### config.mk
export PLATFORM = ihp-sg13g2
export DESIGN_NAME = adc_spi_responder
export DESIGN_NICKNAME = d
export VERILOG_FILES = /design/src/rtl/adc_spi_responder.sv
export SDC_FILE = /design/constraint.sdc
export NUM_CORES = 1
export LEC_CHECK = 0
export BUFFER_PORTS_ARGS = -buffer_cell sg13g2_buf_2
export CELL_PAD_IN_SITES_DETAIL_PLACEMENT = 0
export CELL_PAD_IN_SITES_GLOBAL_PLACEMENT = 1
export CORE_ASPECT_RATIO = 0.5
export CORE_MARGIN = 22
export CORE_UTILIZATION = 35
export DETAILED_ROUTE_END_ITERATION = 8
export GPL_ROUTABILITY_DRIVEN = 0
export PLACE_DENSITY = 0.75
export SYNTH_ARGS = -nofsm -noshare
export SYNTH_HDL_FRONTEND = slang
export SYNTH_SLANG_ARGS = --single-unit
export TNS_END_PERCENT = 1
### constraint.sdc
create_clock -name clk -period 1.1 [get_ports clk]
set_input_delay 0.11 -clock clk [delete_from_list [all_inputs] [get_ports clk]]
set_output_delay 0.11 -clock clk [all_outputs]
set_load 0.02 [all_outputs]
### src/rtl/adc_spi_responder.sv
// Device-side emulation of an 8-channel 12-bit serial ADC (CS_N/SCLK/SADDR in, SDAT out), oversampled in clk.
// Optional per-channel test ramp data source is enabled with the ADC_RESP_RAMP_EN macro.
module adc_spi_responder #(
   parameter int NUM_CH      = 8,
   parameter int SYNC_STAGES = 2
) (
   input  logic                   clk,
   input  logic                   reset,
   input  logic                   adc_cs_n,
   input  logic                   adc_sclk,
   input  logic                   adc_saddr,
   output logic                   adc_sdat,
   output logic                   adc_sdat_oe,
   input  logic [12*NUM_CH-1:0]   ch_data,
   input  logic                   ramp_en,
   output logic                   frame_done,
   output logic [2:0]             frame_ch,
   output logic                   proto_err,
   input  logic                   err_clr
);

   typedef enum logic [1:0] {
      ST_IDLE   = 2'd0,
      ST_ACTIVE = 2'd1,
      ST_ABORT  = 2'd2
   } state_t;

   logic [SYNC_STAGES-1:0] r_cs_sync;
   logic [SYNC_STAGES-1:0] r_sclk_sync;
   logic [SYNC_STAGES-1:0] r_saddr_sync;
   logic                   r_cs_d;
   logic                   r_sclk_d;

   state_t      r_state;
   logic [3:0]  r_edge_cnt;
   logic [1:0]  r_addr_tmp;
   logic [2:0]  r_next_ch;
   logic [2:0]  r_cur_ch;
   logic [10:0] r_shift;
   logic        r_sdat;
   logic        r_sdat_oe;
   logic        r_frame_done;
   logic [2:0]  r_frame_ch;
   logic        r_proto_err;

   logic        w_cs_s;
   logic        w_sclk_s;
   logic        w_saddr_s;
   logic        w_cs_fall;
   logic        w_cs_rise;
   logic        w_sclk_rise;
   logic        w_sclk_fall;
   logic        w_abort;
   logic        w_wrap;
   logic [11:0] w_ch_sel;
   logic [11:0] w_load_data;

   // CS_N is cleared to 0 in reset so a CS_N still held low never looks like a fresh fall.
   always_ff @(posedge clk) begin
      if (reset) begin
         r_cs_sync    <= {SYNC_STAGES{1'b0}};
         r_sclk_sync  <= {SYNC_STAGES{1'b1}};
         r_saddr_sync <= {SYNC_STAGES{1'b0}};
         r_cs_d       <= 1'b0;
         r_sclk_d     <= 1'b1;
      end else begin
         r_cs_sync    <= {r_cs_sync[SYNC_STAGES-2:0], adc_cs_n};
         r_sclk_sync  <= {r_sclk_sync[SYNC_STAGES-2:0], adc_sclk};
         r_saddr_sync <= {r_saddr_sync[SYNC_STAGES-2:0], adc_saddr};
         r_cs_d       <= r_cs_sync[SYNC_STAGES-1];
         r_sclk_d     <= r_sclk_sync[SYNC_STAGES-1];
      end
   end

   assign w_cs_s      = r_cs_sync[SYNC_STAGES-1];
   assign w_sclk_s    = r_sclk_sync[SYNC_STAGES-1];
   assign w_saddr_s   = r_saddr_sync[SYNC_STAGES-1];
   assign w_cs_fall   = r_cs_d & ~w_cs_s;
   assign w_cs_rise   = ~r_cs_d & w_cs_s;
   assign w_sclk_rise = ~r_sclk_d & w_sclk_s;
   assign w_sclk_fall = r_sclk_d & ~w_sclk_s;
   assign w_abort     = (r_state == ST_ACTIVE) & w_cs_rise & (r_edge_cnt != 4'd0);
   assign w_wrap      = (r_state == ST_ACTIVE) & ~w_cs_rise & w_sclk_rise & (r_edge_cnt == 4'd15);

   // Channel value mux; addresses at or beyond NUM_CH match nothing and return zero.
   always_comb begin
      w_ch_sel = 12'h000;
      for (int k = 0; k < NUM_CH; k++) begin
         w_ch_sel = w_ch_sel | ((r_cur_ch == 3'(k)) ? ch_data[12*k +: 12] : 12'h000);
      end
   end

`ifdef ADC_RESP_RAMP_EN
   logic [11:0] r_ramp [NUM_CH];
   logic [11:0] w_ramp_sel;

   // Ramp counters advance only when a completed frame returned that channel.
   always_ff @(posedge clk) begin
      if (reset) begin
         for (int k = 0; k < NUM_CH; k++) begin
            r_ramp[k] <= 12'(k * 256);
         end
      end else if (w_wrap) begin
         for (int k = 0; k < NUM_CH; k++) begin
            if (r_cur_ch == 3'(k)) begin
               r_ramp[k] <= r_ramp[k] + 12'd1;
            end
         end
      end
   end

   // Ramp value mux for the channel of the frame in flight.
   always_comb begin
      w_ramp_sel = 12'h000;
      for (int k = 0; k < NUM_CH; k++) begin
         w_ramp_sel = w_ramp_sel | ((r_cur_ch == 3'(k)) ? r_ramp[k] : 12'h000);
      end
   end

   assign w_load_data = ramp_en ? w_ramp_sel : w_ch_sel;
`else
   logic w_unused_ramp;
   assign w_unused_ramp = ramp_en;
   assign w_load_data   = w_ch_sel;
`endif

   // Frame state machine; a CS_N rise takes priority over any SCLK edge in the same cycle.
   always_ff @(posedge clk) begin
      if (reset) begin
         r_state      <= ST_IDLE;
         r_edge_cnt   <= 4'd0;
         r_addr_tmp   <= 2'b00;
         r_next_ch    <= 3'd0;
         r_cur_ch     <= 3'd0;
         r_shift      <= 11'd0;
         r_sdat       <= 1'b0;
         r_sdat_oe    <= 1'b0;
         r_frame_done <= 1'b0;
         r_frame_ch   <= 3'd0;
         r_proto_err  <= 1'b0;
      end else begin
         r_frame_done <= 1'b0;
         case (r_state)
            ST_IDLE: begin
               r_sdat     <= 1'b0;
               r_edge_cnt <= 4'd0;
               if (w_cs_fall) begin
                  r_state   <= ST_ACTIVE;
                  r_sdat_oe <= 1'b1;
                  r_cur_ch  <= r_next_ch;
               end else begin
                  r_sdat_oe <= 1'b0;
               end
            end
            ST_ACTIVE: begin
               if (w_cs_rise) begin
                  r_sdat_oe  <= 1'b0;
                  r_sdat     <= 1'b0;
                  r_edge_cnt <= 4'd0;
                  r_state    <= (r_edge_cnt == 4'd0) ? ST_IDLE : ST_ABORT;
               end else if (w_sclk_rise) begin
                  r_edge_cnt <= r_edge_cnt + 4'd1;
                  case (r_edge_cnt)
                     4'd2:    r_addr_tmp[1] <= w_saddr_s;
                     4'd3:    r_addr_tmp[0] <= w_saddr_s;
                     4'd4:    r_next_ch     <= {r_addr_tmp, w_saddr_s};
                     4'd15: begin
                        r_frame_done <= 1'b1;
                        r_frame_ch   <= r_cur_ch;
                        r_cur_ch     <= r_next_ch;
                     end
                     default: r_addr_tmp <= r_addr_tmp;
                  endcase
               end else if (w_sclk_fall) begin
                  if (r_edge_cnt == 4'd3) begin
                     r_sdat  <= w_load_data[11];
                     r_shift <= w_load_data[10:0];
                  end else if ((r_edge_cnt >= 4'd4) && (r_edge_cnt <= 4'd14)) begin
                     r_sdat  <= r_shift[10];
                     r_shift <= {r_shift[9:0], 1'b0};
                  end else begin
                     r_sdat <= 1'b0;
                  end
               end else begin
                  r_sdat_oe <= 1'b1;
               end
            end
            ST_ABORT: begin
               r_state   <= ST_IDLE;
               r_sdat_oe <= 1'b0;
               r_sdat    <= 1'b0;
            end
            default: begin
               r_state   <= ST_IDLE;
               r_sdat_oe <= 1'b0;
               r_sdat    <= 1'b0;
            end
         endcase
         // A new abort outranks a simultaneous clear.
         if (w_abort) begin
            r_proto_err <= 1'b1;
         end else if (err_clr) begin
            r_proto_err <= 1'b0;
         end else begin
            r_proto_err <= r_proto_err;
         end
      end
   end

   assign adc_sdat    = r_sdat;
   assign adc_sdat_oe = r_sdat_oe;
   assign frame_done  = r_frame_done;
   assign frame_ch    = r_frame_ch;
   assign proto_err   = r_proto_err;

endmodule

### ihp-sg13g2_excerpts/config.mk
# Some lines of ihp-sg13g2/config.mk
# A value set with ?= is a default, which the design's own settings replace.
export DONT_USE_CELLS += \
sg13g2_lgcp_1 \
sg13g2_sighold \
sg13g2_slgcp_1 \
sg13g2_dfrbp_2
export MIN_ROUTING_LAYER    ?= Metal2
export MAX_ROUTING_LAYER    ?= Metal5
### ihp-sg13g2_excerpts/tech.lef
# Some lines of ihp-sg13g2/lef/sg13g2_tech.lef
LAYER Metal1
  TYPE ROUTING ;
  DIRECTION HORIZONTAL ;
  PITCH 0.42 ;
  WIDTH 0.16 ;
END Metal1
LAYER Metal2
  TYPE ROUTING ;
  DIRECTION VERTICAL ;
  PITCH 0.48 ;
  WIDTH 0.20 ;
END Metal2
LAYER Metal3
  TYPE ROUTING ;
  DIRECTION HORIZONTAL ;
  PITCH 0.42 ;
  WIDTH 0.20 ;
END Metal3
LAYER Metal4
  TYPE ROUTING ;
  DIRECTION VERTICAL ;
  PITCH 0.48 ;
  WIDTH 0.20 ;
END Metal4
LAYER Metal5
  TYPE ROUTING ;
  DIRECTION HORIZONTAL ;
  PITCH 0.42 ;
  WIDTH 0.20 ;
END Metal5
# Some lines of ihp-sg13g2/lef/sg13g2_stdcell.lef
SITE CoreSite
  CLASS CORE ;
  SIZE 0.48 BY 3.78 ;
END CoreSite
### ihp-sg13g2_excerpts/setRC.tcl
# Some lines of ihp-sg13g2/setRC.tcl
# kohm/um and pF/um, for estimates until the routed wires are extracted.
set_layer_rc -layer Metal2 -resistance 2.53519E-03 -capacitance 1.69121E-04
set_layer_rc -layer Metal3 -resistance 1.54329E-03 -capacitance 1.82832E-04
set_layer_rc -layer Metal4 -resistance 6.31424E-04 -capacitance 1.66454E-04
set_layer_rc -layer Metal5 -resistance 6.84051E-04 -capacitance 8.57431E-05
set_wire_rc -signal -resistance 2.07259E-03 -capacitance 1.73072E-04
set_wire_rc -clock -resistance 2.48603E-03 -capacitance 1.44812E-04
### ihp-sg13g2_excerpts/cells.lib
/* An excerpt, not the whole library; the values are those that the flow read. Cells: for some kinds
   of gate, the type with the most total area after synthesis of the first run. It also covers part
   of the worst setup path after synthesis of the first run. Delay tables are given for some arcs of
   that path, cut to the rows and columns near its slews and loads. Of an arc's conditions, only
   those that set its delay on the path are kept. The other tables are samples, cut to their first
   index points. Everything else is left out. */
/* ihp-sg13g2/lib/sg13g2_stdcell_typ_1p20V_25C.lib */
library (sg13g2_stdcell_typ_1p20V_25C) {
  delay_model : table_lookup;
  capacitive_load_unit (1,pf);
  leakage_power_unit : "1pW";
  time_unit : "1ns";
  voltage_unit : "1V";
  nom_temperature : 25;
  nom_voltage : 1.2;
  operating_conditions (sg13g2_stdcell_typ_1p20V_25C) {
    process : 1;
    temperature : 25;
    voltage : 1.2;
  }
  power_lut_template (POWER_7x7ds1) {
    variable_1 : input_transition_time;
    variable_2 : total_output_net_capacitance;
  }
  lu_table_template (TIMING_DELAY_7x7ds1) {
    variable_1 : input_net_transition;
    variable_2 : total_output_net_capacitance;
  }
  power_lut_template (passive_POWER_7x1ds1) {
    variable_1 : input_transition_time;
  }
  cell (sg13g2_a21oi_2) {
    area : 14.5152;
    pin (Y) {
      direction : "output";
      function : "!((A1*A2)+B1)";
      max_capacitance : 0.6;
      timing () {
        related_pin : "A2";
        timing_sense : negative_unate;
        timing_type : combinational;
        cell_rise (TIMING_DELAY_7x7ds1) {
          index_1 ("0.0966, 0.174");
          index_2 ("0.001, 0.0468, 0.078");
          values ( \
            "0.0785486, 0.218856, 0.309313", \
            "0.0945351, 0.246691, 0.338073" \
          );
        }
      }
    }
    pin (A1) {
      direction : "input";
      capacitance : 0.00581304;
    }
    pin (A2) {
      direction : "input";
      capacitance : 0.00608028;
    }
    pin (B1) {
      direction : "input";
      capacitance : 0.00564011;
    }
  }
  cell (sg13g2_dfrbpq_1) {
    area : 48.9888;
    cell_leakage_power : 510.516;
    pin (Q) {
      direction : "output";
      function : "IQ";
      max_capacitance : 0.3;
      timing () {
        related_pin : "CLK";
        timing_sense : non_unate;
        timing_type : rising_edge;
        cell_rise (TIMING_DELAY_7x7ds1) {
          index_1 ("0.0186, 0.0966");
          index_2 ("0.001, 0.0234, 0.039, 0.0648");
          values ( \
            "0.156312, 0.221556, 0.264872, 0.336742", \
            "0.193883, 0.259702, 0.303134, 0.374646" \
          );
        }
      }
    }
    pin (CLK) {
      direction : "input";
      capacitance : 0.00276968;
      internal_power () {
        rise_power (passive_POWER_7x1ds1) {
          index_1 ("0.0186, 0.0966, 0.174");
          values ( \
            "0.0110468, 0.0106605, 0.0106869" \
          );
        }
      }
    }
    pin (D) {
      direction : "input";
      capacitance : 0.00141962;
    }
    pin (RESET_B) {
      direction : "input";
      capacitance : 0.00508666;
    }
    ff (IQ,IQN) {
      clear : "RESET_B'";
      clocked_on : "CLK";
      next_state : "D";
    }
  }
  cell (sg13g2_mux2_1) {
    area : 18.144;
    cell_leakage_power : 246.339;
    pin (X) {
      direction : "output";
      function : "(!S*A0)+(S*A1)";
      max_capacitance : 0.3;
      timing () {
        related_pin : "S";
        timing_sense : negative_unate;
        timing_type : combinational;
        when : "(A0 * !A1)";
        cell_fall (TIMING_DELAY_7x7ds1) {
          index_1 ("0.0186, 0.0966");
          index_2 ("0.001, 0.0234, 0.039");
          values ( \
            "0.138607, 0.204684, 0.240811", \
            "0.171992, 0.237997, 0.274246" \
          );
        }
      }
      internal_power () {
        related_pin : "S";
        rise_power (POWER_7x7ds1) {
          index_1 ("0.0186, 0.0966");
          index_2 ("0.001, 0.0234");
          values ( \
            "0.00907677, 0.00945737", \
            "0.00898543, 0.00934673" \
          );
        }
      }
    }
    pin (A0) {
      direction : "input";
      capacitance : 0.00278055;
    }
    pin (A1) {
      direction : "input";
      capacitance : 0.00288461;
    }
    pin (S) {
      direction : "input";
      capacitance : 0.00505031;
    }
  }
  cell (sg13g2_nand4_1) {
    area : 10.8864;
    pin (Y) {
      direction : "output";
      function : "!(A*B*C*D)";
      max_capacitance : 0.3;
      timing () {
        related_pin : "D";
        timing_sense : negative_unate;
        timing_type : combinational;
        cell_fall (TIMING_DELAY_7x7ds1) {
          index_1 ("0.0966, 0.174");
          index_2 ("0.001, 0.0234, 0.039");
          values ( \
            "0.108794, 0.289985, 0.412895", \
            "0.1265, 0.313436, 0.436884" \
          );
        }
      }
    }
    pin (A) {
      direction : "input";
      capacitance : 0.00287103;
    }
    pin (B) {
      direction : "input";
      capacitance : 0.00301034;
    }
    pin (C) {
      direction : "input";
      capacitance : 0.00302907;
    }
    pin (D) {
      direction : "input";
      capacitance : 0.00299934;
    }
  }
  cell (sg13g2_nor2_2) {
    area : 10.8864;
    pin (Y) {
      direction : "output";
      function : "!(A+B)";
      max_capacitance : 0.3;
      timing () {
        related_pin : "A";
        timing_sense : negative_unate;
        timing_type : combinational;
        cell_rise (TIMING_DELAY_7x7ds1) {
          index_1 ("0.0186, 0.0966");
          index_2 ("0.001, 0.0234");
          values ( \
            "0.0393946, 0.106203", \
            "0.0627281, 0.136898" \
          );
        }
      }
    }
    pin (A) {
      direction : "input";
      capacitance : 0.00580332;
    }
    pin (B) {
      direction : "input";
      capacitance : 0.00560432;
    }
  }
  cell (sg13g2_o21ai_1) {
    area : 9.072;
    cell_leakage_power : 126.64;
    pin (Y) {
      direction : "output";
      function : "!((A1+A2)*B1)";
      max_capacitance : 0.3;
    }
    pin (A1) {
      direction : "input";
      capacitance : 0.00337155;
    }
    pin (A2) {
      direction : "input";
      capacitance : 0.0033406;
    }
    pin (B1) {
      direction : "input";
      capacitance : 0.00320963;
    }
  }
}
Word level (Yosys, flattened, before mapping)
Cells that the tools add are included.
Widths: inputs -> output; s select.
Storage, ports and cells
  bits in latches: 0
  memory bits (writable): 0
  memories kept: 0
  output and inout port bits: 7
  ROM bits: 0
  logic and storage cells: 112
  register bits: 40
  bits of input ports: 103
Operators by class
  reductions and logical operators: 20
  add/subtract/negate cells: 1
  eq/ne operators: 20
  $mul: 0
  magnitude comparators: 2
  bitwise gates (word level): 20
  div/mod/pow operators: 0
  muxes and demuxes: 32
  shifts and indexed selects: 0
Operators with widths (number)
  $mux 12: 8
  $or 12x12->12: 7
  $mux 11: 2
  $reduce_and 4->1: 4
  $eq 3x3->1 const B: 4
  $mux 3: 4
  $reduce_and 5->1: 2
  $mux 1: 9
  $ne 3x3->1 const B: 3
  $eq 4x2->1 const B: 2
  $mux 4: 2
  $ne 2x2->1 const B: 4
  $pmux 4 s2: 1
  $reduce_and 2->1: 4
  $not 1->1: 7
  $and 1x1->1: 6
  $eq 3x2->1 const B: 2
  $mux 2: 3
  $pmux 3 s2: 1
  $reduce_bool 2->1: 3
  $add 4x1->4 const B: 1
  $eq 4x3->1 const B: 1
  $eq 4x4->1 const B: 1
  $ge 4x3->1 const B: 1
  13 further kinds: 13

Logic depth before layout (Yosys ltp)
Gate-level depths: netlist of the first run.
  word-level depth: 10
  mapped depth: 7

Worst setup path before layout of the first run
Ideal clock, no wire load.
  kind: reg2reg
  from: register r_edge_cnt[0]
  to: register r_cur_ch[0]
  data arrival time: 0.928 ns
  path slack: 0.050 ns
  data required time: 0.978 ns
  stages on the path, launching flop included: 6
  cells stage by stage: dfrbpq_1 > nand2_2 > nor2_2 > nand4_1 > a21oi_2 > mux2_1
Between the ends
  word-level cells in the longest chain between the ends: 3
Ends and longest elaborated chain
  from (decl): line 35  | logic [3:0] r_edge_cnt;
  from (signal assigned): line 162  | r_edge_cnt <= r_edge_cnt + 4'd1;
  $eq 4x4->1: line 163  | case (r_edge_cnt)
  $ne 2x1->1 (no line)
  $reduce_and 5->1 (no line)
  to (signal assigned): line 150  | r_cur_ch <= r_next_ch;
  to (signal assigned): line 170  | r_cur_ch <= r_next_ch;
  to (decl): line 38  | logic [2:0] r_cur_ch;
No other way between the ends.
A chain may end at the register's enable or synchronous reset.

Worst setup path in the final report of the first run
  from: register r_edge_cnt[3]
  to: register r_shift[8]
Between the ends
  word-level cells in the longest chain between the ends: 4
  elaborated cells between the ends (all ways): 7
  those cells by class: order compare: 2; eq/ne: 1; mux: 1; reduce/logical: 3
Ends and longest elaborated chain
  $ge 4x3->1 / $le 4x4->1 (equally long branches): line 178  | end else if ((r_edge_cnt >= 4'd4) && (r_edge_cnt <= 4'd14)) begin
  $logic_and 1x1->1: line 178
  $reduce_bool 2->1 (no line)
  $reduce_and 5->1 (no line)
  to (signal assigned): line 177  | r_shift <= w_load_data[10:0];
  to (signal assigned): line 180  | r_shift <= {r_shift[9:0], 1'b0};
  to (decl): line 39  | logic [10:0] r_shift;
Parallel ways exist; a longest one is shown, timed or not.

Cells and area after synthesis of the first run, for the excerpt's cell types
Cells by type
  dfrbpq_1: number 40, total area 1959.6 sq um
  mux2_1: number 32, total area 580.6 sq um
  o21ai_1: number 30, total area 272.2 sq um
  nor2_2: number 4, total area 43.5 sq um
  nand4_1: number 3, total area 32.7 sq um
  a21oi_2: number 1, total area 14.5 sq um
  types not in the excerpt (26): number 210, total area 2011.5 sq um
  total: number 320, total area 4914.5 sq um

Slew, load and delay along the worst setup path after synthesis of the first run
Ideal clock, no wire load.
Launch
  kind: reg2reg
  clock arrival at the launching flip-flop: 0.0000 ns
Arc by arc
  dfrbpq_1: arc CLK -> Q, edges rise -> rise, slew at the input 0.0000 ns, load capacitance 0.0299 pF, cell delay 0.2306 ns
  nand2_2: arc B -> Y, edges rise -> fall, slew at the input 0.1293 ns, load capacitance 0.0227 pF, cell delay 0.1200 ns
  nor2_2: arc A -> Y, edges fall -> rise, slew at the input 0.0911 ns, load capacitance 0.0211 pF, cell delay 0.1272 ns
  nand4_1: arc D -> Y, edges rise -> fall, slew at the input 0.1101 ns, load capacitance 0.0060 pF, cell delay 0.1525 ns
  a21oi_2: arc A2 -> Y, edges fall -> rise, slew at the input 0.1097 ns, load capacitance 0.0153 pF, cell delay 0.1256 ns
  mux2_1: arc S -> X, edges rise -> fall, slew at the input 0.0949 ns, load capacitance 0.0014 pF, cell delay 0.1725 ns
End of the path
  data arrival time: 0.9284 ns
  data required time: 0.9782 ns
  path slack: 0.0498 ns

==> run metrics, run 1 <==
share of the synthesized area in the top cell type 39.9%; Residual DRC 0; CTS tree built; multiplexer share of the synthesized area 11.8%; port bufs 108; Top Ports 110; switching power 0.461 mW; # rows 21; Final min period 1100 ps; clk sinks 40; Crit path required time 1140 ps; Clock power frac 30.3%; Final Core Density 52.1%; maximum vdd drop 6.18 mV; Main synth FF type dfrbpq_1; initial antenna violation count 0; YS warnings 1; fraction of layout cells with a size suffix above 1 29.6%; Reg clk slew, reported paths 30 ps; final WL 13100 µm; Metal2 wire length 7240 µm; diode count 0; DR WL Metal3 5770 µm; status completed; compound-gate portion of the synthesized area 17.6%; worst-path cell chain nor2_2 > buf_1 > a21oi_1 > a21oi_1 > buf_8 > nand2_1 > o21ai_1; routed len/inst 24.4 µm; commonest non-fill, non-tap cells in the layout 119 x buf_2, 61 x buf_1, 40 x tiehi; core box area 13300 µm²; Hold Path Class input port to register; Syn Inst Count 320; # setup viols final 0; synth top area cells dfrbpq_1 40%, mux2_1 12%, o21ai_1 5.5%, nand2_1 4.7%, nor2b_1 4.2%; Setup Skew 4.51 ps; Most common cell on crit path a21oi_1; Simple-Gate Fraction of Synth Area 25.4%; switch share 14.5%; XOR/XNOR Fraction of Synth Area 0%; unrepaired setup endpoints after global routing true; delay-heaviest family, CP compound AO/OA/AOI/OAI gates; mapped cell area 4920 µm²; crit-path max FO 8; H-tree level count 3; Clock Tree Buf Depth 2; Initial DRC Count 112; GR Overflow Total 0; DIE WIDTH 212 µm; worst skew pair latency 170 ps; buffers and inverters on the worst path 2; fin crit share 99.7%; Worst Setup SP r_edge_cnt[3]$_SDFFE_PP0P_; share of power burned in registers 62.2%; final cell count without fillers 538; total die area 27000 µm²; root buffer cell buf_8; pwr dens 461 nW/µm²; Slew Limit Fails 0; RR Startpoint r_edge_cnt[3]$_SDFFE_PP0P_; MaxCap Viol Count 0; via count 2838; placement-stage cell area 6620 µm²; cts bufs inserted 9; max-fanout violation count 0; Area growth syn-to-layout 40.5%; placed cell count 524; final hold vios 0; f_max 0.912 GHz; All-Layer GR Usage 6.63%; headroom to the max-slew limit 89.3%; CP startpoint kind register; first-pass GRT wire length 20000 µm; hold path startpoint adc_cs_n; fin nets 643; Final HPWL DP 11300 µm; chip height 128 µm; dominant cell type by area after synthesis dfrbpq_1; #FFs+latches synth 40; delay of the slowest cell on the worst path 200 ps; Worst-Margin Slew 269 ps; largest net degree at the start of global routing 9; largest family of logic cells by synthesized area simple AND/OR/NAND/NOR gates; part of the power in combinational logic 7.5%; Pint 2.72 mW; critical path type register to register; ANT nets after route 0; Metal4 wire len 111 µm; hold_ws 86.8 ps; n_taps 0; Syn Area/Cell 15.4 µm²; First-pass DRT Iterations 4; commonest non-fill, non-tap cell in the layout buf_2; distinct cell type count after synthesis 32; Setup crit end kind register; WP data arrival 1130 ps; design area 6900 µm²; Leak 429 nW; critical path's slowest cell a21oi_1; vias in the first global route 2987; Via density 5.28; post-synthesis sequential area ratio 39.9%; starting density of the core 37.1%; Hold-fix buffers, CTS 0
## cell type report
type / count / area (µm²)
Sequential cell: 40 / 1970
Fill cell: 807 / 6360
Multi-Input combinational cell: 255 / 2720
Clock buffer: 9 / 212
Tie cell: 40 / 290
Timing Repair Buffer: 188 / 1680
Inverter: 6 / 32.7
## cells by family (layout without fill, tap and decap cells)
logic type,Yosys count,count (layout)
buf+inv,24,203
simple gates,139,139
other cells,1,40
mux,32,32
compound gates,84,84
flops,40,40
## power groups by stage
stage               logic, mW  registers (mW)  clock network [mW]
floorplan              0.0871            1.99                   0
CTS                     0.235            1.98                1.00
global placement        0.231            1.99                   0
global route            0.262            1.98                1.04
finish                  0.238            1.98               0.965
detailed placement      0.234            1.99                   0
## cells in the mapped netlist (5+ instances only)
cell / count
buf_2: 7
mux2_1: 32
and2_1: 10
nor2_1: 20
a221oi_1: 12
nand2_1: 32
dfrbpq_1: 40
nand3_1: 13
nand2b_1: 11
a21oi_1: 22
nor2b_1: 23
inv_1: 6
a22oi_1: 19
nor3_1: 5
o21ai_1: 30
## flip-flops by register name, summed over array words and instances, names as in the netlist
register,cells
adc_sdat_oe,1
r_addr_tmp,2
r_shift,11
frame_ch,3
r_saddr_sync,2
r_cs_d,1
proto_err,1
r_sclk_d,1
r_cur_ch,3
r_cs_sync,2
r_next_ch,3
frame_done,1
r_sclk_sync,2
r_state,2
adc_sdat,1
r_edge_cnt,4
## path summary, 6_finish.rpt
path,to,slack [ps],cells after the start
max,r_shift[8]$_SDFFE_PP0P_,3,7
min,r_cs_sync[0]$_SDFF_PP0_,90,2
max reg2reg,r_shift[8]$_SDFFE_PP0P_,3,7
min reg2reg,r_saddr_sync[1]$_SDFF_PP0_,260,1
## per-stage QoR
stage	setup TNS [ps]	power (mW)	setup WS (ps)
final	0	3.18	3.15
after CTS	0	3.21	2.23
after global routing	-796	3.28	-78.0
after detailed placement	-124	2.23	-33.3
after floorplan	0	2.08	49.8
after global placement	0	2.23	5.41
## repair_timing
item                                    in CTS  in global routing
gates cloned                                 0                  0
endpoints found under the setup margin       9                 23
setup buffers                                2                  3
pin swaps                                    3                  6
resized for setup                            3                 11
## routing by layer
layer / track usage, % / share of wire [%] / vias to the layer above
Metal1: - / - / 1578
Metal2: 16.7 / 55 / 1236
Metal3: 10.6 / 44 / 24
Metal4: 0 / 0.85 / 0
Metal5: 0 / 0 / -
No activity file was read; power rests on OpenSTA's default activity.
==> run 2: changes to the inputs <==
CORE_UTILIZATION = 39   (was 35)
PLACE_DENSITY = 0.8   (was 0.75)
clock period = 1.2 ns   (was 1.1 ns; I/O delays follow)
==> run 2 against run 1 <==
  * Design area down 4.9%
  * Critical endpoint is now r_shift[10]$_SDFFE_PP0P_
  * Clock power down 7.5%
  * Non-clock buffer count is 35 lower
  * Wire length grew 0.33%
  * Register-to-register slack improved by 30 ps
==> run metrics, run 2 (synthesis results as in run 1) <==
Pint 2.49 mW; largest reg by FF count r_shift; max reg flops 11; fraction of layout cells with a size suffix above 1 28.6%; clk sinks 40; largest net degree at the start of global routing 9; Final HPWL DP 11300 µm; crit-path max FO 8; delay-heaviest family, CP simple AND/OR/NAND/NOR gates; design area 6570 µm²; commonest non-fill, non-tap cells in the layout 115 x buf_2, 40 x tiehi, 39 x dfrbpq_1; total power 2.92 mW; ANT nets after route 0; Metal3 Usage GRT 10.7%; root buffer cell buf_8; global routing's busiest layer Metal2; Leak 363 nW; Setup crit end kind register; port bufs 108; Worst-Margin Slew 266 ps; maximum vdd drop 9.78 mV; core box area 12000 µm²; # rows 20; fin nets 608; Top Ports 110; hold path startpoint adc_saddr; Reg clk slew, reported paths 30 ps; n_taps 0; Setup Skew 3.01 ps; worst skew pair latency 170 ps; unrepaired setup endpoints after global routing true; initial antenna violation count 0; Final min period 1160 ps; Hold Path Class input port to register; critical path's slowest cell dfrbpq_1; GR Overflow Total 0; Metal4 wire len 275 µm; routing usage on Metal2 18.0%; f_max 0.859 GHz; routed len/inst 26.2 µm; worst-path cell chain nor2_2 > nor2b_2 > and2_1 > o21ai_1 > o21ai_1; DR WL Metal3 5620 µm; WP data arrival 1190 ps; Area growth syn-to-layout 33.6%; diode count 0; First-pass DRT Iterations 4; Slew Limit Fails 0; Hold EP r_saddr_sync[0]$_SDFF_PP0_; first-pass GRT wire length 20000 µm; vias in the first global route 2976; Residual DRC 0; total die area 25000 µm²; Clock power frac 30.6%; pwr dens 444 nW/µm²; Clock Tree Buf Depth 2; CTS tree built; chip height 123 µm; CP startpoint kind register; headroom to the max-slew limit 89.4%; buffers and inverters on the worst path 0; All-Layer GR Usage 6.96%; Metal2 wire length 7270 µm; commonest non-fill, non-tap cell in the layout buf_2; delay of the slowest cell on the worst path 220 ps; Crit path required time 1230 ps; RR Startpoint r_edge_cnt[2]$_SDFFE_PP0P_; Most common cell on crit path o21ai_1; DIE WIDTH 203 µm; MaxCap Viol Count 0; Min-Delay Path Depth 2; part of the power in combinational logic 7.3%; status completed; hold_ws 101 ps; H-tree level count 3; switching power 0.433 mW; starting density of the core 41.0%; max-fanout violation count 0; via count 2793; Reg-to-Reg End r_shift[10]$_SDFFE_PP0P_; Metal4 global-route usage 0%; Hold-fix buffers, CTS 0; internal reg-to-reg setup slack 40 ps; final WL 13200 µm; final hold vios 0; Via density 5.55; cts bufs inserted 9; r2r worst-path depth 5; switch share 14.8%; fin crit share 97.0%; # setup viols final 0; Regs by FF count r_shift (11), r_edge_cnt (4); critical path type register to register; Final TNS setup 0 ps; share of power burned in registers 62.1%; Initial DRC Count 125; placement-stage cell area 6350 µm²
[run 2: cell count changes in the layout (fill, tap and decap cells not counted), sizes merged]
cell / previous run / this run
buf: 197 / 162
[run 2: repair_timing]
action                     in CTS  in global routing
setup endpoints to repair       1                 17
setup buffers                   0                  0
pin swaps                       0                  2
gates resized for setup         1                  3
[run 2: area by class of cell]
type / count / area (µm²)
Inverter: 6 / 32.7
Timing Repair Buffer: 153 / 1370
Tie cell: 40 / 290
Fill cell: 726 / 5410
Multi-Input combinational cell: 255 / 2700
Sequential cell: 40 / 1960
Clock buffer: 9 / 212
[run 2: worst max path at each step]
stage,startpoint,end,slack [ps],cells after the start
after floorplan,r_edge_cnt[0]$_SDFFE_PP0P_,r_cur_ch[0]$_SDFFE_PP0P_,150,5
after global placement,r_cur_ch[2]$_SDFFE_PP0P_,r_shift[3]$_SDFFE_PP0P_,30,6
after detailed placement,r_cur_ch[2]$_SDFFE_PP0P_,r_shift[4]$_SDFFE_PP0P_,-10,6
after CTS,r_edge_cnt[2]$_SDFFE_PP0P_,r_shift[10]$_SDFFE_PP0P_,40,5
after global routing,r_cur_ch[2]$_SDFFE_PP0P_,r_shift[4]$_SDFFE_PP0P_,-40,6
final,r_edge_cnt[2]$_SDFFE_PP0P_,r_shift[10]$_SDFFE_PP0P_,40,5
[run 2: through the flow]
step | setup WS [ps] | std cells | util (%)
after detailed placement | -10.9 | 494 | 53.0
after global routing | -35.5 | 503 | 54.8
final | 35.9 | 503 | 54.8
after floorplan | 150 | 359 | -
after global placement | 31.3 | 494 | 53.0
after CTS | 37.4 | 503 | 54.8
[run 2: power by group through the flow]
stage               Clock [mW]  Combinational [mW]  Sequential, mW
global placement             0               0.204            1.83
CTS                      0.919               0.209            1.81
global route             0.966               0.231            1.81
finish                   0.893               0.213            1.81
floorplan                    0              0.0798            1.83
detailed placement           0               0.208            1.83
[run 2: routing by layer]
layer	vias to the layer above	share of wire (%)
Metal5	-	0
Metal4	0	2.1
Metal3	43	43
Metal1	1508	-
Metal2	1242	55
==> run 3: changes to the inputs <==
CORE_UTILIZATION = 42   (was 39)
PLACE_DENSITY = 0.85   (was 0.8)
clock period = 1.5 ns   (was 1.2 ns; I/O delays follow)
==> run 3 against run 2 <==
  * Via count down 2.5%
  * Critical endpoint unchanged
  * Cell count down 3.8%
  * Design area down 3.0%
  * Register-to-register slack improved by 190 ps
  * Fmax decreased by 8.8%
  * Non-clock buffer count is 19 lower
  * Clock skew barely moved
  * Worst hold slack improved by 30 ps
  * Wire length shrank 6.4%
  * Clock-buffer cell count unchanged
  * Core utilization grew 0.37 points
==> run metrics, run 3 (synthesis results as in run 1) <==
MaxCap Viol Count 0; RR Startpoint r_edge_cnt[3]$_SDFFE_PP0P_; largest reg by FF count r_shift; delay-heaviest family, CP simple AND/OR/NAND/NOR gates; Clock power frac 30.5%; largest net degree at the start of global routing 9; r2r worst-path depth 5; Crit path required time 1540 ps; Min-Delay Path Depth 2; Hold-fix buffers, CTS 0; critical path's slowest cell nor2b_2; Setup Skew 3.18 ps; final hold vios 0; Final TNS setup 0 ps; placement-stage cell area 6160 µm²; Via density 5.63; FILL cells 673; maximum vdd drop 4.18 mV; # rows 20; Worst Setup SP r_edge_cnt[3]$_SDFFE_PP0P_; final WL 12300 µm; critical path type register to register; Initial DRC Count 106; max reg flops 11; CP startpoint kind register; cts bufs inserted 9; CTS tree built; Residual DRC 0; internal reg-to-reg setup slack 220 ps; First-pass DRT Iterations 6; Top Ports 110; clk sinks 40; post-CTS setup buffers 0; Final min period 1280 ps; Clock Tree Buf Depth 2; f_max 0.784 GHz; GR Overflow Total 0; total die area 23700 µm²; switching power 0.335 mW; headroom to the max-slew limit 87.1%; fin nets 589; crit-path max FO 8; FF/Latch Area 1960 µm²; fin crit share 85.1%; design area 6370 µm²; chip height 120 µm; WP data arrival 1320 ps; max-fanout violation count 0; worst-path cell chain nor2_2 > nor2b_2 > and2_1 > o21ai_1 > o21ai_1; routed len/inst 25.5 µm; unrepaired setup endpoints after global routing false; ANT nets after route 0; commonest non-fill, non-tap cells in the layout 112 x buf_2, 40 x dfrbpq_1, 40 x tiehi; commonest non-fill, non-tap cell in the layout buf_2; core box area 11500 µm²; delay of the slowest cell on the worst path 280 ps; H-tree level count 3; buffers and inverters on the worst path 0; # setup viols final 0; Worst-Margin Slew 323 ps; Hold Path Class input port to register; Reg-to-Reg End r_shift[10]$_SDFFE_PP0P_; switch share 14.4%; Area growth syn-to-layout 29.6%; fraction of layout cells with a size suffix above 1 27.7%; DIE WIDTH 197 µm; Leak 354 nW; root buffer cell buf_8; share of power burned in registers 62.5%; pwr dens 365 nW/µm²; status completed; via count 2723; diode count 0; Hold EP r_saddr_sync[0]$_SDFF_PP0_; Setup crit end kind register; Final HPWL DP 10300 µm; Regs by FF count r_shift (11), r_edge_cnt (4); Slew Limit Fails 0; PostCTS Resize Cnt 0; first-pass GRT wire length 18900 µm; vias in the first global route 2857; n_taps 0; Most common cell on crit path o21ai_1; area of the multi-input gates 2690 µm²; part of the power in combinational logic 7.1%; All-Layer GR Usage 7.09%; Reg clk slew, reported paths 30 ps; worst skew pair latency 170 ps; starting density of the core 42.6%; initial antenna violation count 0; hold path startpoint adc_saddr; Pint 1.99 mW; port bufs 108
## run 3: cell count changes in the layout (fill, tap and decap cells not counted), sizes merged
| cell | change |
|---|---|
| buf | -19 |
## run 3: metal layers
layer	GRT usage, %	vias to the layer above	wire length, µm
Metal5	0	-	0
Metal1	-	1469	-
Metal3	11.3	23	5410
Metal2	18.0	1231	6790
Metal4	0	0	129
## run 3: layout make-up
class	count	area share, %
tie cells	40	4.56
clock buffers	9	3.33
flip-flops and latches	40	30.8
inverters	6	0.513
repair buffers	134	18.6
multi-input cells	255	42.3
## run 3: worst register-to-register path, delay by kind of cell (launching register included)
family | cells | stage delay (ps)
and+or+nand+nor | 3 | 700
DFF | 1 | 230
AOI/OAI and AO/OA | 2 | 220
## run 3: how the worst max path moves through the flow
| stage | slack, ps | cells past startpoint | to |
|---|---|---|---|
| 3_3_place_gp | 230 | 6 | adc_sdat$_SDFFE_PP0P_ |
| 3_5_place_dp | 240 | 7 | r_shift[8]$_SDFFE_PP0P_ |
| 2_1_floorplan | 450 | 5 | r_cur_ch[0]$_SDFFE_PP0P_ |
| 5_1_grt | 100 | 5 | r_shift[10]$_SDFFE_PP0P_ |
| 4_1_cts | 230 | 5 | r_shift[10]$_SDFFE_PP0P_ |
| 6_report | 220 | 5 | r_shift[10]$_SDFFE_PP0P_ |
## run 3: power groups by stage
stage               Clock [mW]  Sequential, mW  Combinational (mW)
floorplan                    0            1.46              0.0639
global placement             0            1.46               0.160
detailed placement           0            1.46               0.162
CTS                      0.728            1.45               0.162
global route             0.760            1.45               0.180
finish                   0.707            1.45               0.164
## run 3: through the flow
step                std cells  power [mW]  setup slack [ps]  hold slack, ps  utilization, %
finish                    484        2.32               224             131            55.2
global placement          475        1.62               226             248            53.4
floorplan                 359        1.53               450             240               -
CTS                       484        2.34               234             116            55.2
global route              484        2.39              96.1             113            55.2
detailed placement        475        1.62               241             251            53.4
